[config.mk]
export PLATFORM = asap7
export DESIGN_NAME = mem_access_ctrl_flat
export DESIGN_NICKNAME = d
export VERILOG_FILES = /design/src/rtl/cpu_pkg.sv /design/src/rtl/mem_access_ctrl_if.sv /design/src/rtl/mem_access_ctrl_sat_counter.sv /design/src/rtl/mem_access_ctrl.sv /design/src/flat_wrapper.sv
export SDC_FILE = /design/constraint.sdc
export NUM_CORES = 1
export LEC_CHECK = 0
export BUFFER_PORTS_ARGS = -buffer_cell BUFx2_ASAP7_75t_R
export CORE_MARGIN = 1.2
export CORE_UTILIZATION = 56
export CORNER = TC
export CTS_CLUSTER_SIZE = 20
export DETAILED_ROUTE_END_ITERATION = 10
export GPL_TIMING_DRIVEN = 0
export PLACE_DENSITY = 0.94
export SKIP_LAST_GASP = 1
export SYNTH_ARGS = -nofsm -noshare
export SYNTH_HDL_FRONTEND = slang
export SYNTH_SLANG_ARGS = --single-unit
[constraint.sdc]
# times in ps, capacitances in fF
create_clock -name clk -period 410 [get_ports clk]
set_input_delay 82 -clock clk [delete_from_list [all_inputs] [get_ports clk]]
set_output_delay 82 -clock clk [all_outputs]
set_load 0.5 [all_outputs]
[src/rtl/cpu_pkg.sv]
// Shared definitions for the CPU-side memory access path: FSM encoding and default bus widths.
package cpu_pkg;

    localparam int ADDR_W = 4;
    localparam int DATA_W = 8;
    localparam int CNT_W  = 8;

    typedef logic [2:0] state_t;

    localparam state_t ST_IDLE   = 3'd0;
    localparam state_t ST_SETUP  = 3'd1;
    localparam state_t ST_STROBE = 3'd2;
    localparam state_t ST_HOLD   = 3'd3;
    localparam state_t ST_RESP   = 3'd4;

endpackage

[src/rtl/mem_access_ctrl_if.sv]
// CPU request/response handshakes plus the data-memory strobe bus, bundled for one controller.
// slave = controller view; master = CPU + memory view.
interface mem_access_ctrl_if #(
    parameter int ADDR_W = cpu_pkg::ADDR_W,
    parameter int DATA_W = cpu_pkg::DATA_W
);
    logic              req_valid;
    logic              req_ready;
    logic              req_we;
    logic [ADDR_W-1:0] req_addr;
    logic [DATA_W-1:0] req_wdata;

    logic              rsp_valid;
    logic              rsp_ready;
    logic              rsp_is_write;
    logic [DATA_W-1:0] rsp_rdata;

    logic              mem_rd;
    logic              mem_wr;
    logic [ADDR_W-1:0] mem_adress;
    logic [DATA_W-1:0] mem_inDataBus;
    logic [DATA_W-1:0] mem_outDataBus;

    modport slave (
        input  req_valid, req_we, req_addr, req_wdata, rsp_ready, mem_outDataBus,
        output req_ready, rsp_valid, rsp_is_write, rsp_rdata,
        output mem_rd, mem_wr, mem_adress, mem_inDataBus
    );

    modport master (
        output req_valid, req_we, req_addr, req_wdata, rsp_ready, mem_outDataBus,
        input  req_ready, rsp_valid, rsp_is_write, rsp_rdata,
        input  mem_rd, mem_wr, mem_adress, mem_inDataBus
    );

endinterface

[src/rtl/mem_access_ctrl_sat_counter.sv]
// Saturating event counter: +1 per inc pulse, registered, sticks at all-ones.
// Latency 1 cycle; no backpressure.
module sat_counter #(
    parameter int W = 8
) (
    input  logic         clk,
    input  logic         rst_n,
    input  logic         inc,
    output logic [W-1:0] count
);

    always_ff @(posedge clk) begin
        if (!rst_n) begin
            count <= '0;
        end else if (inc && (count != {W{1'b1}})) begin
            count <= count + W'(1);
        end
    end

endmodule

[src/rtl/mem_access_ctrl.sv]
// Sequences one load/store at a time onto the memory's level rd/wr strobes (SETUP/STROBE/HOLD).
// Response 4 cycles after acceptance; req_ready only in IDLE, RESP stalls while rsp_ready is low.
module mem_access_ctrl
    import cpu_pkg::*;
#(
    parameter int ADDR_W = cpu_pkg::ADDR_W,
    parameter int DATA_W = cpu_pkg::DATA_W,
    parameter int CNT_W  = cpu_pkg::CNT_W
) (
    input  logic             clk,
    input  logic             rst_n,
    mem_access_ctrl_if.slave bus,
    output logic [CNT_W-1:0] rd_count,
    output logic [CNT_W-1:0] wr_count
);

    state_t            state_q;
    state_t            state_d;
    logic              we_q;
    logic [ADDR_W-1:0] addr_q;
    logic [DATA_W-1:0] wdata_q;
    logic [DATA_W-1:0] rdata_q;
    logic              rd_inc;
    logic              wr_inc;

    always_ff @(posedge clk) begin
        if (!rst_n) begin
            state_q <= ST_IDLE;
        end else begin
            state_q <= state_d;
        end
    end

    always_comb begin
        state_d = state_q;
        case (state_q)
            ST_IDLE:   if (bus.req_valid) state_d = ST_SETUP;
            ST_SETUP:  state_d = ST_STROBE;
            ST_STROBE: state_d = ST_HOLD;
            ST_HOLD:   state_d = ST_RESP;
            ST_RESP:   if (bus.rsp_ready) state_d = ST_IDLE;
            default:   state_d = ST_IDLE;
        endcase
    end

    // Strobes decode from state plus the latched direction, so they can never glitch or overlap.
    always_comb begin
        bus.req_ready = 1'b0;
        bus.rsp_valid = 1'b0;
        bus.mem_rd    = 1'b0;
        bus.mem_wr    = 1'b0;
        rd_inc        = 1'b0;
        wr_inc        = 1'b0;
        case (state_q)
            ST_IDLE:   bus.req_ready = 1'b1;
            ST_STROBE: begin
                bus.mem_rd = !we_q;
                bus.mem_wr = we_q;
            end
            ST_HOLD:   begin
                rd_inc = !we_q;
                wr_inc = we_q;
            end
            ST_RESP:   bus.rsp_valid = 1'b1;
            default:   ;
        endcase
    end

    // Address/data only move on acceptance, so they stay stable around the strobe and through IDLE.
    always_ff @(posedge clk) begin
        if (!rst_n) begin
            we_q    <= 1'b0;
            addr_q  <= '0;
            wdata_q <= '0;
            rdata_q <= '0;
        end else begin
            if ((state_q == ST_IDLE) && bus.req_valid) begin
                we_q    <= bus.req_we;
                addr_q  <= bus.req_addr;
                wdata_q <= bus.req_wdata;
            end
            if ((state_q == ST_HOLD) && !we_q) begin
                rdata_q <= bus.mem_outDataBus;
            end
        end
    end

    assign bus.mem_adress    = addr_q;
    assign bus.mem_inDataBus = wdata_q;
    assign bus.rsp_rdata     = rdata_q;
    assign bus.rsp_is_write  = we_q;

    sat_counter #(.W(CNT_W)) u_rd_cnt (
        .clk   (clk),
        .rst_n (rst_n),
        .inc   (rd_inc),
        .count (rd_count)
    );

    sat_counter #(.W(CNT_W)) u_wr_cnt (
        .clk   (clk),
        .rst_n (rst_n),
        .inc   (wr_inc),
        .count (wr_count)
    );

endmodule

[src/flat_wrapper.sv]
// flat-port wrapper written by rule: the top's interface ports become plain ports
module mem_access_ctrl_flat import cpu_pkg::*;
#(
    parameter int ADDR_W = cpu_pkg::ADDR_W,
    parameter int DATA_W = cpu_pkg::DATA_W,
    parameter int CNT_W  = cpu_pkg::CNT_W
)
  (clk, rst_n, rd_count, wr_count, bus_req_valid, bus_req_we, bus_req_addr, bus_req_wdata, bus_rsp_ready, bus_mem_outDataBus, bus_req_ready, bus_rsp_valid, bus_rsp_is_write, bus_rsp_rdata, bus_mem_rd, bus_mem_wr, bus_mem_adress, bus_mem_inDataBus);
  mem_access_ctrl_if #(.ADDR_W(ADDR_W), .DATA_W(DATA_W)) bus_i ();
  input  logic clk;
  input  logic rst_n;
  output logic [CNT_W-1:0] rd_count;
  output logic [CNT_W-1:0] wr_count;
  input wire logic [$bits(bus_i.req_valid)-1:0] bus_req_valid;
  input wire logic [$bits(bus_i.req_we)-1:0] bus_req_we;
  input wire logic [$bits(bus_i.req_addr)-1:0] bus_req_addr;
  input wire logic [$bits(bus_i.req_wdata)-1:0] bus_req_wdata;
  input wire logic [$bits(bus_i.rsp_ready)-1:0] bus_rsp_ready;
  input wire logic [$bits(bus_i.mem_outDataBus)-1:0] bus_mem_outDataBus;
  output wire logic [$bits(bus_i.req_ready)-1:0] bus_req_ready;
  output wire logic [$bits(bus_i.rsp_valid)-1:0] bus_rsp_valid;
  output wire logic [$bits(bus_i.rsp_is_write)-1:0] bus_rsp_is_write;
  output wire logic [$bits(bus_i.rsp_rdata)-1:0] bus_rsp_rdata;
  output wire logic [$bits(bus_i.mem_rd)-1:0] bus_mem_rd;
  output wire logic [$bits(bus_i.mem_wr)-1:0] bus_mem_wr;
  output wire logic [$bits(bus_i.mem_adress)-1:0] bus_mem_adress;
  output wire logic [$bits(bus_i.mem_inDataBus)-1:0] bus_mem_inDataBus;
  assign bus_i.req_valid = bus_req_valid;
  assign bus_i.req_we = bus_req_we;
  assign bus_i.req_addr = bus_req_addr;
  assign bus_i.req_wdata = bus_req_wdata;
  assign bus_i.rsp_ready = bus_rsp_ready;
  assign bus_i.mem_outDataBus = bus_mem_outDataBus;
  assign bus_req_ready = bus_i.req_ready;
  assign bus_rsp_valid = bus_i.rsp_valid;
  assign bus_rsp_is_write = bus_i.rsp_is_write;
  assign bus_rsp_rdata = bus_i.rsp_rdata;
  assign bus_mem_rd = bus_i.mem_rd;
  assign bus_mem_wr = bus_i.mem_wr;
  assign bus_mem_adress = bus_i.mem_adress;
  assign bus_mem_inDataBus = bus_i.mem_inDataBus;
  mem_access_ctrl #(.ADDR_W(ADDR_W), .DATA_W(DATA_W), .CNT_W(CNT_W)) u_core (.clk(clk), .rst_n(rst_n), .bus(bus_i), .rd_count(rd_count), .wr_count(wr_count));
endmodule
==> results of run 1 <==
## worst max path at each step
| stage | start | to | slack, ps | cells past startpoint |
|---|---|---|---|---|
| final | u_core.state_q[2]$_SDFFE_PN0P_ | bus_req_ready | 74 | 4 |
| after global routing | u_core.state_q[2]$_SDFFE_PN0P_ | bus_req_ready | 63 | 4 |
| after CTS | u_core.state_q[2]$_SDFFE_PN0P_ | bus_req_ready | 73 | 4 |
| after detailed placement | u_core.state_q[2]$_SDFFE_PN0P_ | bus_req_ready | 137 | 4 |
| after global placement | u_core.state_q[2]$_SDFFE_PN0P_ | bus_req_ready | 138 | 4 |
| after floorplan | u_core.state_q[2]$_SDFFE_PN0P_ | bus_req_ready | 174 | 3 |
## worst max-delay path: stages (launching register included)
cell and delay, ps:
DFFHQNx1 55, BUFx2 33, AND3x1 47, BUFx2 41, BUFx2 25
## registers in the layout, indices dropped and copies added, names as in the netlist
register                  count
u_core.u_wr_cnt.count         8
u_core.bus.rsp_is_write       1
u_core.u_rd_cnt.count         8
u_core.bus.mem_adress         4
u_core.state_q                3
u_core.bus.mem_inDataBus      8
u_core.bus.rsp_rdata          8
## where the power goes
part | switching [mW] | internal [mW] | total (mW) | leakage (nW)
logic | 0.0190 | 0.0241 | 0.0431 | 22.0
registers | 0.00328 | 0.124 | 0.128 | 8.87
clock network | 0.0347 | 0.0251 | 0.0597 | 0.716
## through the flow
step / instance area (µm²) / total power [mW] / setup slack, ps / util [%] / instances
2_1_floorplan: 26.8 / 0.162 / 174 / - / 217
3_3_place_gp: 32.9 / 0.175 / 138 / 71.1 / 331
3_5_place_dp: 32.9 / 0.176 / 137 / 71.1 / 331
4_1_cts: 33.6 / 0.232 / 72.8 / 72.5 / 338
5_1_grt: 33.6 / 0.237 / 63.5 / 72.5 / 338
6_report: 33.6 / 0.230 / 74.1 / 72.5 / 338
## area by class of cell
| class | instances | area, µm² | area share [%] |
|---|---|---|---|
| multi-input combinational | 121 | 12.1 | 36.0 |
| sequential | 40 | 11.7 | 34.7 |
| timing repair buffer | 64 | 4.67 | 13.9 |
| inverter | 41 | 1.79 | 5.34 |
| tap | 50 | 1.46 | 4.34 |
| buffer | 15 | 1.27 | 3.78 |
| clock buffer | 7 | 0.642 | 1.91 |
## cells in the final DEF, fill, tap and decap left out, drive strengths merged, types with 7 or more instances in the layout
cell type and n:
NOR2 7, OAI21 9, BUF 86, OA211 23
INV 41, OR3 13, DFFHQN 40, AO21 15
NAND2 12, AND3 15
## cell families after synthesis
logic type                synth area share (%)
buffers and inverters                     11.4
DFF                                       43.5
xor gates and xnor gates                 0.598
and+or+nand+nor                           23.6
AOI/OAI and AO/OA                         20.9
## metal layers
layer  part of all wire [%]  GRT usage [%]
M7                        0              0
M6                        0              0
M2                       37           15.3
M4                      9.8           3.54
M5                      7.3           3.69
M3                       46           14.0
==> out/metrics.yaml, run 1 <==
timing:
  slew_viol_final: 0
  min_period_ps: 336
  finClkSkew_ps: 4.50
  hold_ws_ps: 55.3
  rsz0062_at_grt: "no"
  fmax_ghz: 2.98
  finalCritPeriodShare_pct: 81.9
  setup-tns-final_ps: 0
  hold_viol: 0
  maxSlewHeadroom_pct: 82.5
  final-setup-viol-count: 0
  tightest_slew_ps: 56.1
synth:
  yosysTopAreaCellShare_pct: 43.5
  syn_inst: 217
  netlist_top_cells_area: "DFFHQNx1 (44%), OA211x2 (10%), INVx1 (6.7%)"
  yosysWarnings: 1
  async_reset_ff_share_pct: 0
  synth_seq_cells: 40
  yosys_most_used_dff: "DFFHQNx1"
  synthTopCellsByCount: "INVx1 (41), DFFHQNx1 (40), OA211x2 (23), AO21x1 (15), OR3x1 (13)"
  yosysMostFrequentCell: "INVx1"
  synth_area_um2: 26.8
  yosysSeqAreaShare_pct: 43.5
  yosysTopAreaCell: "DFFHQNx1"
  avgSynthCellArea_um2: 0.124
  syn_nets: 242
  yosysUniqueCellTypes: 25
grt:
  grt_max_degree: 12
  grt.overflow.total: 0
  grt_pass1_wl_um: 845
  grt_usage_pct: 7.43
  grt_pass1_vias: 1989
clocking:
  clock_latency_ps: 52
  cts_setup_buffers: 0
  hold_buffers: 0
  root_buffer: "BUFx2"
  htreeDepth: 2
  clkSinkCount: 40
  cts_resized: 0
  clk_pin_slew_ps: 34
  cts_tree: "done"
  cts_buffers: 5
  cts_buffer_depth: 2
floorplan:
  core.rowCount: 25
  fp.dieH_um: 9.32
  io_pins: 66
  die-area_um2: 86.8
  die_w_um: 9.32
  core_um2: 46.3
  start_util_pct: 57.9
flow_run:
  max_cap_viol_count: 0
critical_path:
  reg2reg_to: "u_core.u_wr_cnt.count[2]$_SDFFE_PN0P_"
  arrival_ps: 254
  r2r-start: "u_core.state_q[0]$_SDFFE_PN0P_"
  critPathLaunchType: "flop"
  endpoint_kind: "output port"
  critPathMaxFanout: 10
  crit_type: "reg2out"
  rrSetupSlack_ps: 167
  cp_data_required_time_ps: 328
  reg2regPathDepth: 5
power:
  max-vdd-ir-drop_uv: 1650
  powerDensity_nw_per_um2: 6860
  power.leakage_nw: 31.6
routing:
  drtIter0Drc: 60
  wl_m4_um: 51
  m3WireLength_um: 236
  via_per_inst: 6.15
  drt-pass1-iter-count: 4
  routed_wl_um: 518
  route.detailed.drc: 0
  antenna_left: 0
  vias: 2079
  wire_per_inst_um: 1.53
  drt-m2-wl_um: 191
worst_hold_path:
  hp-class: "reg2reg"
  hp-start: "u_core.u_wr_cnt.count[7]$_SDFFE_PN0P_"
  holdPathEnd: "u_core.u_wr_cnt.count[6]$_SDFFE_PN0P_"
  hold-path-cell-count: 1
cells_and_area:
  fillers: 249
  nets: 313
  drive_above_1_share_pct: 43.1
  antenna_cells: 0
  area_growth_syn_to_layout_pct: 25.2
placed_design:
  dp_hpwl_um: 399
  port_buffers: 64
  gp_congestion: 0.499
status:
  status: "finished, final reports clean"
(Power assumes the default switching activity.)
==> run 2, diff against run 1 <==
--- a/config.mk
+++ b/config.mk
@@ -7,12 +7,12 @@
 export LEC_CHECK = 0
 export BUFFER_PORTS_ARGS = -buffer_cell BUFx2_ASAP7_75t_R
 export CORE_MARGIN = 1.2
-export CORE_UTILIZATION = 56
+export CORE_UTILIZATION = 47
 export CORNER = TC
 export CTS_CLUSTER_SIZE = 20
 export DETAILED_ROUTE_END_ITERATION = 10
 export GPL_TIMING_DRIVEN = 0
-export PLACE_DENSITY = 0.94
+export PLACE_DENSITY = 0.86
 export SKIP_LAST_GASP = 1
 export SYNTH_ARGS = -nofsm -noshare
 export SYNTH_HDL_FRONTEND = slang
==> constraint.sdc (replaced) <==
# times in ps, capacitances in fF
create_clock -name clk -period 300 [get_ports clk]
set_input_delay 60 -clock clk [delete_from_list [all_inputs] [get_ports clk]]
set_output_delay 60 -clock clk [all_outputs]
set_load 0.5 [all_outputs]
==> run 2 against run 1 <==
Clock skew grew 1.0 ps; count of clock-buffer cells in the layout did not move; sequential share of layout area is 0.060 points lower; register-to-register slack worse by 120 ps; die area grew 14%; power is 37% higher; largest power group unchanged; hold slack worse by 24 ps; combinational power grew 36%; sequential power is 36% higher; non-clock buffer count down 1; first-iteration DRC count is 18% lower; utilization shrank 11 points.
==> out/metrics.yaml, run 2 (synthesis gave the netlist of run 1 again) <==
status:
  status: "finished, final reports clean"
placed_design:
  gp_congestion: 0.520
  port_buffers: 64
  dp_hpwl_um: 409
  postPlaceCellArea_um2: 33.1
routing:
  wl_m4_um: 47
  vias: 2080
  via_per_inst: 6.10
  drtIter0Drc: 49
  routed_wl_um: 527
  antenna_left: 0
  route.detailed.drc: 0
  drt-m2-wl_um: 208
  wire_per_inst_um: 1.55
  drt-pass1-iter-count: 4
  m3WireLength_um: 237
clocking:
  clk_pin_slew_ps: 37
  htreeDepth: 2
  root_buffer: "BUFx2"
  cts_buffers: 5
  clkSinkCount: 40
  clock_latency_ps: 53
  cts_buffer_depth: 2
  cts_tree: "done"
critical_path:
  cpMostUsedCell: "BUFx2"
  max_stage_delay_ps: 57
  crit_type: "reg2out"
  path_cells: "BUFx2 -> AND3x2 -> BUFx2"
  critPathLaunchType: "flop"
  cp_data_required_time_ps: 240
  arrival_ps: 231
  critPathMaxFanout: 15
  endpoint_kind: "output port"
  cp_slowest_cell: "AND3x2"
timing:
  maxSlewHeadroom_pct: 81.3
  hold_viol: 0
  min_period_ps: 291
  finalCritPeriodShare_pct: 97.0
  fmax_ghz: 3.43
  setup-tns-final_ps: 0
  rsz0062_at_grt: "no"
  slew_viol_final: 0
  tightest_slew_ps: 59.9
  final-setup-viol-count: 0
  finClkSkew_ps: 5.51
grt:
  grt_pass1_wl_um: 856
  grt.overflow.total: 0
  grt_pass1_vias: 1993
  grt_usage_pct: 6.57
  grt_max_degree: 16
power:
  powerDensity_nw_per_um2: 9400
  max-vdd-ir-drop_uv: 2370
  total_power_mw: 0.316
  power.leakage_nw: 31.5
cells_and_area:
  final_util_pct: 61.5
  final_common_cell: "BUFx2"
  nets: 312
  drive_above_1_share_pct: 43.2
  design_area_um2: 33.6
  antenna_cells: 0
  layout_common_cells: "BUFx2 (80), INVx1 (41), DFFHQNx1 (40)"
  area_growth_syn_to_layout_pct: 25.4
floorplan:
  core.rowCount: 27
  die_w_um: 9.95
  fp.dieH_um: 9.95
  die-area_um2: 99.1
  core_um2: 54.7
  start_util_pct: 49.0
  io_pins: 66
worst_hold_path:
  hp-class: "in2reg"
flow_run:
  max_cap_viol_count: 0
==> run 2: critical path, delay by kind of cell (launching register included) <==
family,cells,cell delay [ps]
buffers and inverters,2,62
AND/OR/NAND/NOR,1,57
flip-flops,1,55
==> run 2: timing repair <==
item	CTS	global route
setup buffers	0	0
endpoints found under the setup margin	1	0
resized for setup	1	0
hold buffers	0	0
==> run 2: area by class of cell <==
type,instances,area (µm²)
inverters,41,1.79
fillers,322,21.1
well taps,54,1.57
clock buffers,7,0.642
plain buffers,14,1.20
repair buffers,64,4.67
flip-flops and latches,40,11.7
multi-input cells,121,12.1
==> run 2: metrics by stage <==
step	cells	setup slack (ps)	hold WS, ps
floorplan	217	69.6	53.6
global placement	335	48.5	56.8
detailed placement	335	48.9	56.2
CTS	341	9.46	31.4
global route	341	1.42	29.2
finish	341	8.86	31.2
==> run 2: worst paths after layout <==
check	slack, ps	start	cells after the start	to
max reg2reg	50	u_core.state_q[2]$_SDFFE_PN0P_	5	u_core.bus.mem_inDataBus[6]$_SDFFE_PN0P_
max	9	u_core.state_q[2]$_SDFFE_PN0P_	3	bus_req_ready
min reg2reg	55	u_core.u_wr_cnt.count[7]$_SDFFE_PN0P_	1	u_core.u_wr_cnt.count[6]$_SDFFE_PN0P_
min	31	rst_n	2	u_core.u_rd_cnt.count[0]$_SDFFE_PN0P_
==> run 2: power breakdown <==
group          internal (mW)  switching, mW
clock network         0.0342         0.0489
logic                 0.0326         0.0260
registers              0.170        0.00439
==> run 2: routing by layer <==
metal  global-route usage [%]  vias to the layer above  part of all wire (%)
M1                          -                      868                     -
M2                       13.7                     1059                    39
M3                       12.6                      114                    45
M4                       3.41                       39                   8.9
M5                       2.48                        0                   6.5
M6                          0                        0                     0
M7                          0                        -                     0
==> run 3, diff against run 2 <==
--- a/config.mk
+++ b/config.mk
@@ -5,12 +5,12 @@
 export SDC_FILE = /design/constraint.sdc
 export NUM_CORES = 1
 export LEC_CHECK = 0
-export BUFFER_PORTS_ARGS = -buffer_cell BUFx2_ASAP7_75t_R
 export CORE_MARGIN = 1.2
-export CORE_UTILIZATION = 47
+export CORE_UTILIZATION = 60
 export CORNER = TC
 export CTS_CLUSTER_SIZE = 20
 export DETAILED_ROUTE_END_ITERATION = 10
+export DONT_BUFFER_PORTS = 1
 export GPL_TIMING_DRIVEN = 0
 export PLACE_DENSITY = 0.86
 export SKIP_LAST_GASP = 1
==> constraint.sdc (replaced) <==
# times in ps, capacitances in fF
create_clock -name clk -period 270 [get_ports clk]
set_input_delay 54 -clock clk [delete_from_list [all_inputs] [get_ports clk]]
set_output_delay 54 -clock clk [all_outputs]
set_load 0.5 [all_outputs]
==> run 3 against run 2 <==
Sequential share of layout area is 5.0 points higher; critical endpoint unchanged; die area is 17% lower; largest power group unchanged; combinational power is 13% lower.
==> out/metrics.yaml, run 3 (synthesis gave the netlist of run 1 again) <==
clocking:
  clock_latency_ps: 54
  clkSinkCount: 40
  htreeDepth: 2
  cts_buffers: 5
  cts_tree: "done"
  clk_pin_slew_ps: 37
  cts_buffer_depth: 2
  hold_buffers: 0
  cts_setup_buffers: 0
  root_buffer: "BUFx2"
floorplan:
  core_um2: 43.0
  start_util_pct: 62.3
  fp.dieH_um: 9.08
  core.rowCount: 24
  die-area_um2: 82.5
  die_w_um: 9.08
  io_pins: 66
timing:
  maxSlewHeadroom_pct: 81.7
  hold_ws_ps: 9.34
  finalCritPeriodShare_pct: 96.6
  min_period_ps: 261
  hold_viol: 0
  fmax_ghz: 3.83
  finClkSkew_ps: 4.72
  setup-tns-final_ps: 0
  rsz0062_at_grt: "no"
  final-setup-viol-count: 0
  slew_viol_final: 0
  tightest_slew_ps: 58.5
power:
  total_power_mw: 0.368
  powerDensity_nw_per_um2: 12500
  max-vdd-ir-drop_uv: 3450
  power.leakage_nw: 26.0
routing:
  routed_wl_um: 490
  route.detailed.drc: 0
  antenna_left: 0
  wire_per_inst_um: 1.79
  vias: 1833
  via_per_inst: 6.71
  drtIter0Drc: 23
  drt-pass1-iter-count: 3
critical_path:
  startpoint: "u_core.state_q[1]$_SDFFE_PN0P_"
  cp_data_required_time_ps: 216
  max_stage_delay_ps: 78
  critPathMaxFanout: 10
  cp_slowest_cell: "DFFHQNx1"
  rrSetupSlack_ps: 30
  path_cells: "AND3x4 -> BUFx3"
  reg2reg_to: "u_core.u_rd_cnt.count[3]$_SDFFE_PN0P_"
  arrival_ps: 207
  reg2regPathDepth: 5
  crit_type: "reg2out"
  endpoint_kind: "output port"
  critPathLaunchType: "flop"
  r2r-start: "u_core.state_q[1]$_SDFFE_PN0P_"
cells_and_area:
  fillers: 263
  final_common_cell: "INVx1"
  antenna_cells: 0
  design_area_um2: 29.4
  layout_common_cells: "INVx1 (41), DFFHQNx1 (40), OA211x2 (23)"
  nets: 249
  drive_above_1_share_pct: 27.6
  area_growth_syn_to_layout_pct: 9.51
grt:
  grt_usage_pct: 7.58
  grt_pass1_wl_um: 792
  grt_max_degree: 13
  grt_pass1_vias: 1786
  grt.overflow.total: 0
placed_design:
  postPlaceCellArea_um2: 28.2
  gp_congestion: 0.517
  dp_hpwl_um: 370
  port_buffers: 0
worst_hold_path:
  hp-start: "bus_req_addr[0]"
  holdPathEnd: "u_core.bus.mem_adress[0]$_SDFFE_PN0P_"
  hold-path-cell-count: 1
  hp-class: "in2reg"
status:
  status: "finished, final reports clean"
flow_run:
  max_cap_viol_count: 0
-- run 3: worst max-delay path by stage --
stage	end	cells after the start
finish	bus_req_ready	2
global route	bus_req_ready	2
CTS	bus_req_ready	3
detailed placement	u_core.u_wr_cnt.count[2]$_SDFFE_PN0P_	5
global placement	u_core.u_wr_cnt.count[2]$_SDFFE_PN0P_	5
floorplan	u_core.u_wr_cnt.count[2]$_SDFFE_PN0P_	5
-- run 3: layout make-up --
class / instances / area [µm²] / share of cell area [%]
inverters: 41 / 1.79 / 6.11
multi-input cells: 121 / 12.2 / 41.6
well taps: 48 / 1.40 / 4.77
clock buffers: 8 / 0.991 / 3.38
plain buffers: 15 / 1.31 / 4.47
flip-flops and latches: 40 / 11.7 / 39.7
-- run 3: report_power, final --
group | total, mW | switching (mW) | internal, mW
combinational | 0.0511 | 0.0249 | 0.0262
sequential | 0.194 | 0.00506 | 0.189
clock | 0.123 | 0.0573 | 0.0658
-- run 3: per-layer routing --
layer  part of all wire (%)  up-vias  GRT usage, %  wire length (µm)
M1                        -      743             -                 -
M2                       34      942          14.8               167
M3                       43      105          14.3               210
M4                       13       43          4.83                65
M5                      9.6        0          3.43                47
M6                        0        0             0                 0
M7                        0        -             0                 0
-- run 3: what timing repair did --
action                                  4_1_cts  5_1_grt
pin swaps                                     0        0
endpoints found under the setup margin        1        1
resized for setup                             3        2
cloned                                        0        0
-- run 3: critical path: cells and delay by family (launching register included) --
kind / cells / cell delay, ps
simple gates: 1 / 46
buf+inv: 1 / 28
flops: 1 / 78
-- run 3: stage by stage --
step | util [%] | setup WS (ps) | cells
2_1_floorplan | - | 39.6 | 217
3_3_place_gp | 65.5 | 34.3 | 265
3_5_place_dp | 65.5 | 32.8 | 265
4_1_cts | 68.2 | 5.58 | 273
5_1_grt | 68.2 | 1.04 | 273
6_report | 68.2 | 9.22 | 273
